==> config.mk <==
export PLATFORM = ihp-sg13g2
export DESIGN_NAME = map_cam_ctrl
export DESIGN_NICKNAME = d
export VERILOG_FILES = /design/src/rtl/map_cam_ctrl_pkg.sv /design/src/rtl/CAM.sv /design/src/rtl/rr_arbiter.sv /design/src/rtl/map_cam_ctrl.sv
export SDC_FILE = /design/constraint.sdc
export NUM_CORES = 1
export LEC_CHECK = 0
export BUFFER_PORTS_ARGS = -buffer_cell sg13g2_buf_2
export CORE_UTILIZATION = 43
export DETAILED_ROUTE_END_ITERATION = 8
export PLACE_DENSITY = 0.71
export SYNTH_ARGS = -nofsm -noshare
export SYNTH_HDL_FRONTEND = slang
export SYNTH_SLANG_ARGS = --single-unit
==> constraint.sdc <==
create_clock -name clock -period 5 [get_ports clock]
set_input_delay 0.25 -clock clock [delete_from_list [all_inputs] [get_ports clock]]
set_output_delay 0.25 -clock clock [all_outputs]
set_load 0.1 [all_outputs]
==> src/rtl/map_cam_ctrl_pkg.sv <==
// Shared widths and the response record for the map CAM controller.
package map_cam_ctrl_pkg;

    localparam int unsigned ARCH_REGFILE_SIZE = 32;
    localparam int unsigned PHYS_REGFILE_SIZE = 64;
    localparam int unsigned DEFAULT_NUM_REQ   = 2;

    localparam int unsigned ARCH_IDX_W = $clog2(ARCH_REGFILE_SIZE);
    localparam int unsigned PHYS_TAG_W = $clog2(PHYS_REGFILE_SIZE);
    localparam int unsigned REQ_ID_W   = (DEFAULT_NUM_REQ > 1) ? $clog2(DEFAULT_NUM_REQ) : 1;

    // Field widths bound the controller: ARRAY_SIZE <= ARCH_REGFILE_SIZE and
    // NUM_REQ <= DEFAULT_NUM_REQ rounded up to a power of two.
    typedef struct packed {
        logic                  valid;
        logic [REQ_ID_W-1:0]   id;
        logic                  hit;
        logic [ARCH_IDX_W-1:0] idx;
    } cam_resp_t;

endpackage

==> src/rtl/CAM.sv <==
// Combinational tag search: lowest valid matching index wins.
module CAM #(
    parameter int unsigned ARRAY_SIZE = 32,
    parameter int unsigned DATA_SIZE  = 6,
    localparam int unsigned IDX_W     = $clog2(ARRAY_SIZE)
) (
    input  logic                                 enable,
    input  logic [DATA_SIZE-1:0]                 read_data,
    input  logic [ARRAY_SIZE-1:0][DATA_SIZE-1:0] array,
    input  logic [ARRAY_SIZE-1:0]                valid,
    output logic                                 hit,
    output logic [IDX_W-1:0]                     read_idx
);

    // Scan upward and latch the first match so the lowest index wins.
    always_comb begin
        hit      = 1'b0;
        read_idx = '0;
        for (int unsigned k = 0; k < ARRAY_SIZE; k++) begin
            if (enable && !hit && valid[k] && (array[k] == read_data)) begin
                hit      = 1'b1;
                read_idx = IDX_W'(k);
            end
        end
    end

endmodule

==> src/rtl/rr_arbiter.sv <==
// Round-robin arbiter: first request at or after ptr, with wrap, gets a one-hot grant.
module rr_arbiter #(
    parameter int unsigned NUM_REQ = 2,
    localparam int unsigned PTR_W  = (NUM_REQ > 1) ? $clog2(NUM_REQ) : 1
) (
    input  logic [NUM_REQ-1:0] req,
    input  logic               en,
    input  logic [PTR_W-1:0]   ptr,
    output logic [NUM_REQ-1:0] gnt
);

    // Walk requesters starting at ptr; grant the first one that is asking.
    always_comb begin
        logic        found;
        int unsigned k;
        gnt   = '0;
        found = 1'b0;
        k     = 0;
        for (int unsigned j = 0; j < NUM_REQ; j++) begin
            k = (32'(ptr) + j) % NUM_REQ;
            if (en && !found && req[k[PTR_W-1:0]]) begin
                gnt[k[PTR_W-1:0]] = 1'b1;
                found             = 1'b1;
            end
        end
    end

endmodule

==> src/rtl/map_cam_ctrl.sv <==
// Tag array with valid bits and a round-robin shared CAM search port.
module map_cam_ctrl
    import map_cam_ctrl_pkg::*;
#(
    parameter int unsigned ARRAY_SIZE = ARCH_REGFILE_SIZE,
    parameter int unsigned DATA_SIZE  = $clog2(PHYS_REGFILE_SIZE),
    parameter int unsigned NUM_REQ    = 2,
    localparam int unsigned IDX_W     = $clog2(ARRAY_SIZE),
    localparam int unsigned ID_W      = (NUM_REQ > 1) ? $clog2(NUM_REQ) : 1
) (
    input  logic                              clock,
    input  logic                              reset,
    input  logic                              flush,
    input  logic                              wr_en,
    input  logic [IDX_W-1:0]                  wr_idx,
    input  logic [DATA_SIZE-1:0]              wr_data,
    input  logic                              inv_en,
    input  logic [IDX_W-1:0]                  inv_idx,
    input  logic [NUM_REQ-1:0]                req_valid,
    input  logic [NUM_REQ-1:0][DATA_SIZE-1:0] req_data,
    output logic [NUM_REQ-1:0]                req_ready,
    output logic                              resp_valid,
    output logic [ID_W-1:0]                   resp_id,
    output logic                              resp_hit,
    output logic [IDX_W-1:0]                  resp_idx,
    input  logic                              resp_ready
);

    logic [ARRAY_SIZE-1:0][DATA_SIZE-1:0] array_q, array_d;
    logic [ARRAY_SIZE-1:0]                valid_q, valid_d;
    logic [ID_W-1:0]                      rr_ptr_q, rr_ptr_d;
    cam_resp_t                            resp_q, resp_d;

    logic                 out_free;
    logic                 arb_en;
    logic [NUM_REQ-1:0]   gnt;
    logic                 accept;
    logic [ID_W-1:0]      gnt_idx;
    logic [DATA_SIZE-1:0] sel_data;
    logic                 cam_hit;
    logic [IDX_W-1:0]     cam_idx;

    // Grants are only offered when the output register can take a result;
    // reset gates them so req_ready reads 0 while reset is held low.
    always_comb begin
        out_free = !resp_q.valid || resp_ready;
        arb_en   = out_free && !flush && reset;
    end

    rr_arbiter #(
        .NUM_REQ (NUM_REQ)
    ) u_arb (
        .req (req_valid),
        .en  (arb_en),
        .ptr (rr_ptr_q),
        .gnt (gnt)
    );

    // Encode the one-hot grant and select the winning search tag.
    always_comb begin
        gnt_idx = '0;
        for (int unsigned j = 0; j < NUM_REQ; j++) begin
            if (gnt[j]) begin
                gnt_idx = ID_W'(j);
            end
        end
        accept    = |gnt;
        req_ready = gnt;
        sel_data  = req_data[gnt_idx];
    end

    CAM #(
        .ARRAY_SIZE (ARRAY_SIZE),
        .DATA_SIZE  (DATA_SIZE)
    ) u_cam (
        .enable    (accept),
        .read_data (sel_data),
        .array     (array_q),
        .valid     (valid_q),
        .hit       (cam_hit),
        .read_idx  (cam_idx)
    );

    // Next state: array/valid updates, round-robin pointer and output register.
    always_comb begin
        array_d  = array_q;
        valid_d  = valid_q;
        rr_ptr_d = rr_ptr_q;
        resp_d   = resp_q;

        if (flush) begin
            valid_d = '0;
            resp_d  = '0;
        end else begin
            // Invalidate first so a same-index write overrides it.
            if (inv_en) begin
                valid_d[inv_idx] = 1'b0;
            end
            if (wr_en) begin
                array_d[wr_idx] = wr_data;
                valid_d[wr_idx] = 1'b1;
            end

            if (accept) begin
                rr_ptr_d     = (gnt_idx == ID_W'(NUM_REQ - 1)) ? '0 : gnt_idx + 1'b1;
                resp_d.valid = 1'b1;
                resp_d.id    = REQ_ID_W'(gnt_idx);
                resp_d.hit   = cam_hit;
                resp_d.idx   = ARCH_IDX_W'(cam_idx);
            end else if (out_free) begin
                resp_d.valid = 1'b0;
            end
        end
    end

    // State registers with asynchronous active-low reset.
    always_ff @(posedge clock or negedge reset) begin
        if (!reset) begin
            array_q  <= '0;
            valid_q  <= '0;
            rr_ptr_q <= '0;
            resp_q   <= '0;
        end else begin
            array_q  <= array_d;
            valid_q  <= valid_d;
            rr_ptr_q <= rr_ptr_d;
            resp_q   <= resp_d;
        end
    end

    // Response outputs come straight from the output register.
    always_comb begin
        resp_valid = resp_q.valid;
        resp_id    = resp_q.id[ID_W-1:0];
        resp_hit   = resp_q.hit;
        resp_idx   = resp_q.idx[IDX_W-1:0];
    end

endmodule
==> metrics, run 1 <==
Hold WC Path Type input pin to flip-flop; Synth cell types 36; final setup violating endpoints 0; setup TNS 0 ns; post-CTS setup buffer count 0; unrepaired setup endpoints after global routing false; Max IR drop VDD 0.002935 V; syn avg cell area 17.55 um^2; post-synthesis cell count 1436; CTS tree done; post-synth top area share 45.30%; Sw Ratio 20.19%; post_cts resized 0; number of global-route vias before repair 11340; HPWL Detailed 48780 um; commonest non-fill, non-tap cell in the layout dfrbpq_1; Routed Antenna Nets 0; Avg WL per Cell 42.26 um; CP arrival 3.33 ns; # hold bufs at CTS 0; top_reg_cell synth dfrbpq_1; pins over their fanout limit 0; Fin. Hold Viols 0; Max-cap violations 0; die area 76780 um^2; GRT Total Usage 10.88%; Worst Setup End Kind flip-flop; Max Freq 315.3 MHz; I/O pin cnt 46; Reg clk slew, reported paths 0.03 ns; commonest cells after routing, fill and taps aside dfrbpq_1, mux2_1, xnor2_1; flops & latches, synth 233; internal power 4172 uW; Critical Path RT 5.16 ns; pwr dens 193.1 nW/um^2; part of the Yosys area used for sequential elements 45.30%; Clock power frac 32.1%; Die Y 277.1 um; DR DRC count 0; ANT cells 0; Mapped Nets 1472; Clock Path Buffers 3; Layout area overhead 7.502%; final non-filler cell total 1527; RD Place Congestion 0.5370; drt first pass iters 5; Lkg Pwr 2.063 uW; clk root buf buf_8; top post-synthesis cells by area dfrbpq_1, mux2_1, xnor2_1; Total Nets Final 1561; initial antenna violation count 0; FP Rows 63; largest net degree at the start of global routing 9; worst clock skew 0.005588 ns; sequential share of power 56.2%; P_sw 1056 uW; # clock sinks 233; Tapcell Cnt 0; Die W 277.1 um; placed insts 1484; Starting Density 43.83%; setup ws final 1.829 ns; power share of the combinational group 11.7%; fill count 3282; Routed WL 64530 um; via/cell ratio 7.671; kind of critical path flip-flop to flip-flop; Final period util 63.43%; mapped cell area 25200 um^2; register area 11410 um^2; Port Buf Inserts 45; worst slew pin tran 0.8639 ns; global-route wire length before repair 93160 um; synth warn 1; outcome complete, no violations; H-Tree Depth 3; vias post-DR 11710; DP Worst Slack 1.765 ns; minimum clock period 3.171 ns; Slew HR 65.55%; fraction of layout cells with a size suffix above 1 6.483%; CORE AREA 57500 um^2; area leader, netlist dfrbpq_1; drt initial violations 895; Worst-Skew Late Latency 0.30 ns; area taken by multi-input logic gates 12320 um^2; peak fanout along the critical path 8; Max Slew Vio Count 0; cts bufs inserted 39; Startpoint Class flip-flop; gr ovfl total 0
==> logic make-up (layout without fill, tap and decap cells) <==
| kind of cell | Yosys count | count (layout) | synth area share, % |
|---|---|---|---|
| AO/OA/AOI/OAI | 213 | 213 | 8.638 |
| XOR/XNOR | 187 | 187 | 10.77 |
| buffers and inverters | 181 | 272 | 5.839 |
| flip-flops | 233 | 233 | 45.30 |
| multiplexers | 181 | 181 | 13.05 |
| AND/OR/NAND/NOR | 441 | 441 | 16.41 |
==> worst paths after layout <==
path,startpoint,to,slack [ns],cells past startpoint
worst min-delay path,req_valid[0],rr_ptr_q,0.18,3
max in group asynchronous,reset,array_q[65],3.71,5
worst min register to register,rr_ptr_q,rr_ptr_q,0.30,2
min in group asynchronous,reset,array_q[88],0.21,1
worst max-delay path,rr_ptr_q,resp_idx[0],1.83,13
worst max register to register,rr_ptr_q,resp_idx[0],1.83,13
==> per-stage QoR <==
step	util, %	hold slack, ns	power, uW	instance area, um^2
floorplan	-	0.2680	3350	25200
global placement	44.14	0.2793	3533	25380
detailed placement	44.14	0.2952	3551	25380
CTS	47.12	0.1593	5202	27090
global route	47.12	0.1641	5345	27090
finish	47.12	0.1808	5230	27090
==> layer usage <==
metal | wire length [um] | GRT usage (%) | up-vias
Metal1 | - | - | 5337
Metal2 | 28370 | 24.79 | 5701
Metal3 | 30650 | 18.46 | 645
Metal4 | 5123 | 0.8021 | 30
Metal5 | 386 | 0.08549 | -
==> critical path, stage by stage, from the launching register on <==
cell	delay (ns)
dfrbpq_1	0.19
nand2b_1	0.11
nand4_1	0.53
inv_8	0.09
buf_1	0.23
mux2_1	0.39
buf_1	0.38
xnor2_1	0.14
nor4_1	0.32
nand2_1	0.20
a221oi_1	0.20
o21ai_1	0.10
a21o_1	0.12
o21ai_1	0.04
==> final cells by class <==
class / count / area share, %
clock buffers: 42 / 6.309
clock inverters: 1 / 0.02009
inverters: 60 / 1.252
multi-input cells: 1022 / 45.46
flip-flops and latches: 233 / 42.13
repair buffers: 169 / 4.829
==> registers in the layout, summed over array words and instances, names as in the netlist <==
register,cells
rr_ptr_q,1
array_q,192
resp_valid,1
resp_id,1
resp_hit,1
valid_q,32
resp_idx,5
==> power by group through the flow <==
| stage | Combinational (uW) | Sequential, uW | Clock (uW) |
|---|---|---|---|
| after floorplan | 426 | 2920 | 0 |
| after global placement | 582 | 2950 | 0 |
| after detailed placement | 596 | 2950 | 0 |
| after CTS | 600 | 2940 | 1660 |
| after global routing | 655 | 2960 | 1730 |
| final | 612 | 2940 | 1680 |
==> cell usage after synthesis (7+ instances only) <==
| master | count |
|---|---|
| dfrbpq_1 | 233 |
| mux2_1 | 179 |
| xnor2_1 | 146 |
| o21ai_1 | 105 |
| nand2_1 | 93 |
| buf_1 | 80 |
| a22oi_1 | 59 |
| inv_1 | 59 |
| nor2_1 | 54 |
| nor2b_1 | 53 |
| nand2b_1 | 52 |
| nand4_1 | 47 |
| xor2_1 | 41 |
| nand3_1 | 27 |
| buf_2 | 23 |
| and4_1 | 22 |
| a21oi_1 | 21 |
| a221oi_1 | 20 |
| nor4_1 | 19 |
| and2_1 | 18 |
| nor3_1 | 18 |
| and3_1 | 10 |
| buf_4 | 9 |
| buf_8 | 9 |
| or2_1 | 9 |
| a21o_1 | 7 |
No activity file was read; power rests on OpenSTA's default activity.
==> inputs of run 2 (changes only) <==
--- a/config.mk
+++ b/config.mk
@@ -8,7 +8,7 @@
 export BUFFER_PORTS_ARGS = -buffer_cell sg13g2_buf_2
 export CORE_UTILIZATION = 43
 export DETAILED_ROUTE_END_ITERATION = 8
-export PLACE_DENSITY = 0.71
+export PLACE_DENSITY = 0.73
 export SYNTH_ARGS = -nofsm -noshare
 export SYNTH_HDL_FRONTEND = slang
 export SYNTH_SLANG_ARGS = --single-unit
==> constraint.sdc (replaced) <==
create_clock -name clock -period 2.8 [get_ports clock]
set_input_delay 0.14 -clock clock [delete_from_list [all_inputs] [get_ports clock]]
set_output_delay 0.14 -clock clock [all_outputs]
set_load 0.1 [all_outputs]
==> metrics, run 2 (synthesized netlist as in run 1, its figures left out) <==
Hold WC Path Type input pin to flip-flop; unrepaired setup endpoints after global routing false; pins over their fanout limit 0; Starting Density 43.83%; HPWL Detailed 50090 um; Sw Ratio 20.25%; internal power 7457 uW; CTS tree done; Die W 277.1 um; Fin. Hold Viols 0; Routed Antenna Nets 0; largest net degree at the start of global routing 9; gr ovfl total 0; Critical Path RT 2.97 ns; Largest delay share family, worst path simple AND/OR/NAND/NOR gates; CORE AREA 57500 um^2; slowest CP cell nor4_1; # clock sinks 233; DR DRC count 0; delay of the slowest critical-path stage 0.75 ns; peak fanout along the critical path 6; Max Slew Vio Count 0; DP Worst Slack 0.1586 ns; Worst-Skew Late Latency 0.31 ns; pwr dens 342.5 nW/um^2; minimum clock period 2.698 ns; Clock power frac 32.1%; Metal2 WL 28170 um; WL Metal4 6048 um; # hold bufs at CTS 0; total chip power 9352 uW; CP arrival 2.87 ns; RD Place Congestion 0.5777; kind of critical path flip-flop to flip-flop; Layout area overhead 8.351%; FP Rows 63; Port Buf Inserts 45; fill count 3257; commonest cells after routing, fill and taps aside dfrbpq_1, mux2_1, xnor2_1; setup TNS 0 ns; CP Cell Sequence nor2b_1 -> nor4_1 -> buf_4 -> a22oi_1 -> a221oi_1 -> nand4_1 -> and4_1 -> nand3b_1 -> buf_1 -> nor2_1 -> a221oi_1 -> a22oi_1; initial antenna violation count 0; Layout Utilization 47.49%; Routed WL 65660 um; final setup violating endpoints 0; Die Y 277.1 um; Reg clk slew, reported paths 0.03 ns; via/cell ratio 7.632; Top reg by flops array_q; vias post-DR 11840; Largest register FFs 192; outcome complete, no violations; Max Freq 370.6 MHz; ANT cells 0; Metal3 WL 30800 um; drt first pass iters 5; number of global-route vias before repair 11470; Lkg Pwr 2.055 uW; final instance area 27310 um^2; P_sw 1893 uW; Max IR drop VDD 0.01584 V; sequential share of power 56.2%; Clock Path Buffers 3; WP buf/inv 2; post-CTS setup buffer count 0; placed inst area 25590 um^2; Avg WL per Cell 42.33 um; Slew HR 62.91%; worst slew pin tran 0.9299 ns; GRT Total Usage 11.05%; power share of the combinational group 11.7%; I/O pin cnt 46; cts bufs inserted 39; drt initial violations 1129; die area 76780 um^2; setup ws final 0.1020 ns; Max-cap violations 0; Final period util 96.36%; fraction of layout cells with a size suffix above 1 7.415%; Worst Setup End Kind flip-flop; commonest non-fill, non-tap cell in the layout dfrbpq_1; Startpoint Class flip-flop; Total Nets Final 1585; worst clock skew 0.01530 ns; global-route wire length before repair 94440 um; H-Tree Depth 3; post_cts resized 0; clk root buf buf_8; Tapcell Cnt 0
## run 2: cell types whose count changed in the layout (fill, tap and decap cells not counted), sizes merged
cell  previous run  this run
buf            211       235
## run 2: power by group through the flow
stage	sequential [uW]	clock, uW	combinational, uW
CTS	5250	2990	1070
global route	5290	3110	1170
finish	5260	3000	1100
floorplan	5220	0	760
detailed placement	5290	0	1060
global placement	5280	0	1040
## run 2: layer usage
layer | GRT usage [%] | vias up | part of all wire, %
Metal1 | - | 5395 | -
Metal3 | 18.90 | 707 | 47
Metal4 | 1.284 | 62 | 9.2
Metal5 | 0.1125 | - | 0.98
Metal2 | 24.51 | 5674 | 43
## run 2: tightest hold or removal path: stages
cell and delay, ns:
buf_2 0.08, a21oi_1 0.08, a21oi_1 0.03
## run 2: path summary, 6_finish.rpt
path | from | to | slack (ns) | depth (start not counted)
max | resp_valid | resp_idx[2] | 0.10 | 12
min | req_valid[0] | rr_ptr_q | 0.06 | 3
max reg2reg | resp_valid | resp_idx[2] | 0.10 | 12
min reg2reg | resp_idx[2] | resp_idx[2] | 0.31 | 2
max in group asynchronous | reset | array_q[20] | 0.68 | 9
min in group asynchronous | reset | rr_ptr_q | 0.26 | 2
## run 2: metrics by stage
step	hold WS (ns)	cells
after floorplan	0.2370	1436
after global placement	0.2832	1508
after detailed placement	0.3034	1508
after CTS	0.04058	1551
after global routing	0.04678	1551
final	0.05572	1551
## run 2: cell type report
cell class | instances | area [um^2] | share of cell area [%]
multi-input cells | 1022 | 12320 | 45.10
flip-flops and latches | 233 | 11410 | 41.80
clock buffers | 42 | 1709 | 6.259
repair buffers | 193 | 1522 | 5.575
inverters | 60 | 339.3 | 1.243
clock inverters | 1 | 5.443 | 0.01993
==> inputs of run 3 (changes only) <==
--- a/config.mk
+++ b/config.mk
@@ -7,6 +7,7 @@
 export LEC_CHECK = 0
 export BUFFER_PORTS_ARGS = -buffer_cell sg13g2_buf_2
 export CORE_UTILIZATION = 43
+export CTS_BUF_LIST = sg13g2_buf_4 sg13g2_buf_8
 export DETAILED_ROUTE_END_ITERATION = 8
 export PLACE_DENSITY = 0.73
 export SYNTH_ARGS = -nofsm -noshare
==> metrics, run 3 (synthesized netlist as in run 1, its figures left out) <==
Tapcell Cnt 0; CTS tree done; Port Buf Inserts 45; RD Place Congestion 0.5777; number of global-route vias before repair 11470; Max IR drop VDD 0.01483 V; fraction of layout cells with a size suffix above 1 7.415%; Lkg Pwr 2.077 uW; worst clock skew 0.01065 ns; delay of the slowest critical-path stage 0.74 ns; minimum clock period 2.676 ns; final setup violating endpoints 0; Max-cap violations 0; total chip power 8339 uW; Routed Antenna Nets 0; setup TNS 0 ns; cts bufs inserted 39; Critical Path RT 2.96 ns; post-CTS setup buffer count 0; H-Tree Depth 3; Total Nets Final 1585; CORE AREA 57500 um^2; unrepaired setup endpoints after global routing false; clk root buf buf_8; placed inst area 25590 um^2; R2R depth 12; Largest register FFs 192; gr ovfl total 0; drt initial violations 1101; Worst Setup End Kind flip-flop; Hold Path Depth 3; FP Rows 63; final instance area 26580 um^2; Avg WL per Cell 42.13 um; Top reg by flops array_q; Clock Path Buffers 3; WHS 0.07981 ns; DR DRC count 0; # clock sinks 233; Final period util 95.57%; post_cts resized 0; Die W 277.1 um; # hold bufs at CTS 0; Layout area overhead 5.479%; largest net degree at the start of global routing 9; Starting Density 43.83%; CP arrival 2.83 ns; Fin. Hold Viols 0; I/O pin cnt 46; Die Y 277.1 um; initial antenna violation count 0; Reg clk slew, reported paths 0.03 ns; commonest non-fill, non-tap cell in the layout dfrbpq_1; Max Slew Vio Count 0; WP buf/inv 2; most used cell, CP a22oi_1; Largest delay share family, worst path simple AND/OR/NAND/NOR gates; global-route wire length before repair 93940 um; Startpoint Class flip-flop; Critical Path Stages 12; kind of critical path flip-flop to flip-flop; slowest CP cell nor4_1; DP Worst Slack 0.1586 ns; Routed WL 65340 um; HPWL Detailed 50090 um; Slew HR 63.44%; drt first pass iters 5; CP Cell Sequence nor2b_1 -> nor4_1 -> buf_4 -> a22oi_1 -> a21o_1 -> or4_1 -> and4_1 -> nand3b_1 -> buf_1 -> nor2_1 -> a221oi_1 -> a22oi_1; commonest cells after routing, fill and taps aside dfrbpq_1, mux2_1, xnor2_1; pins over their fanout limit 0; Max Freq 373.7 MHz; pwr dens 313.7 nW/um^2; Hold WC Path Type input pin to flip-flop; ANT cells 0; outcome complete, no violations; peak fanout along the critical path 6; GRT Total Usage 10.99%; Worst-Skew Late Latency 0.29 ns; vias post-DR 11860; via/cell ratio 7.643; die area 76780 um^2; setup ws final 0.1241 ns; worst slew pin tran 0.9166 ns
## run 3: changes by cell type in the layout (fill, tap and decap cells not counted)
cell | previous run | this run
inv_8 | 1 | 2
buf_8 | 9 | 41
buf_16 | 33 | 0
## run 3: worst reg2reg max path: cells and delay by family (launching register included)
family | cells | stage delay (ns)
buf+inv | 2 | 0.47
compound gates | 4 | 0.53
flops | 1 | 0.19
simple gates | 6 | 1.35
## run 3: cell type report
type                    instances  area (um^2)
fillers                      3320        30910
repair buffers                193         1522
inverters                      60        339.3
clock inverters                 2        23.59
flip-flops and latches        233        11410
clock buffers                  41        967.1
multi-input cells            1022        12320
## run 3: worst paths after layout
path                              startpoint          end  slack (ns)
worst min register to register   resp_idx[4]  resp_idx[4]        0.31
min in group asynchronous              reset  array_q[86]        0.28
worst max register to register    resp_valid  resp_idx[2]        0.12
worst max-delay path              resp_valid  resp_idx[2]        0.12
worst min-delay path            req_valid[0]     rr_ptr_q        0.08
max in group asynchronous              reset  array_q[19]        0.68
## run 3: metal layers
metal	share of wire (%)	up-vias	routed length [um]	GRT usage [%]
Metal4	9.1	72	5929	1.217
Metal2	43	5645	28010	24.37
Metal5	1.1	-	741	0.1125
Metal1	-	5392	-	-
Metal3	47	746	30660	18.85
## run 3: power breakdown
part	switching, uW	internal, uW	total [uW]
clock	905	1090	2000
combinational	600	495	1100
sequential	242	5010	5250
total	1750	6590	8340
## run 3: stage by stage
step / cells / util [%]
after global routing: 1551 / 46.23
after floorplan: 1436 / -
after global placement: 1508 / 44.51
after CTS: 1551 / 46.23
after detailed placement: 1508 / 44.51
final: 1551 / 46.23
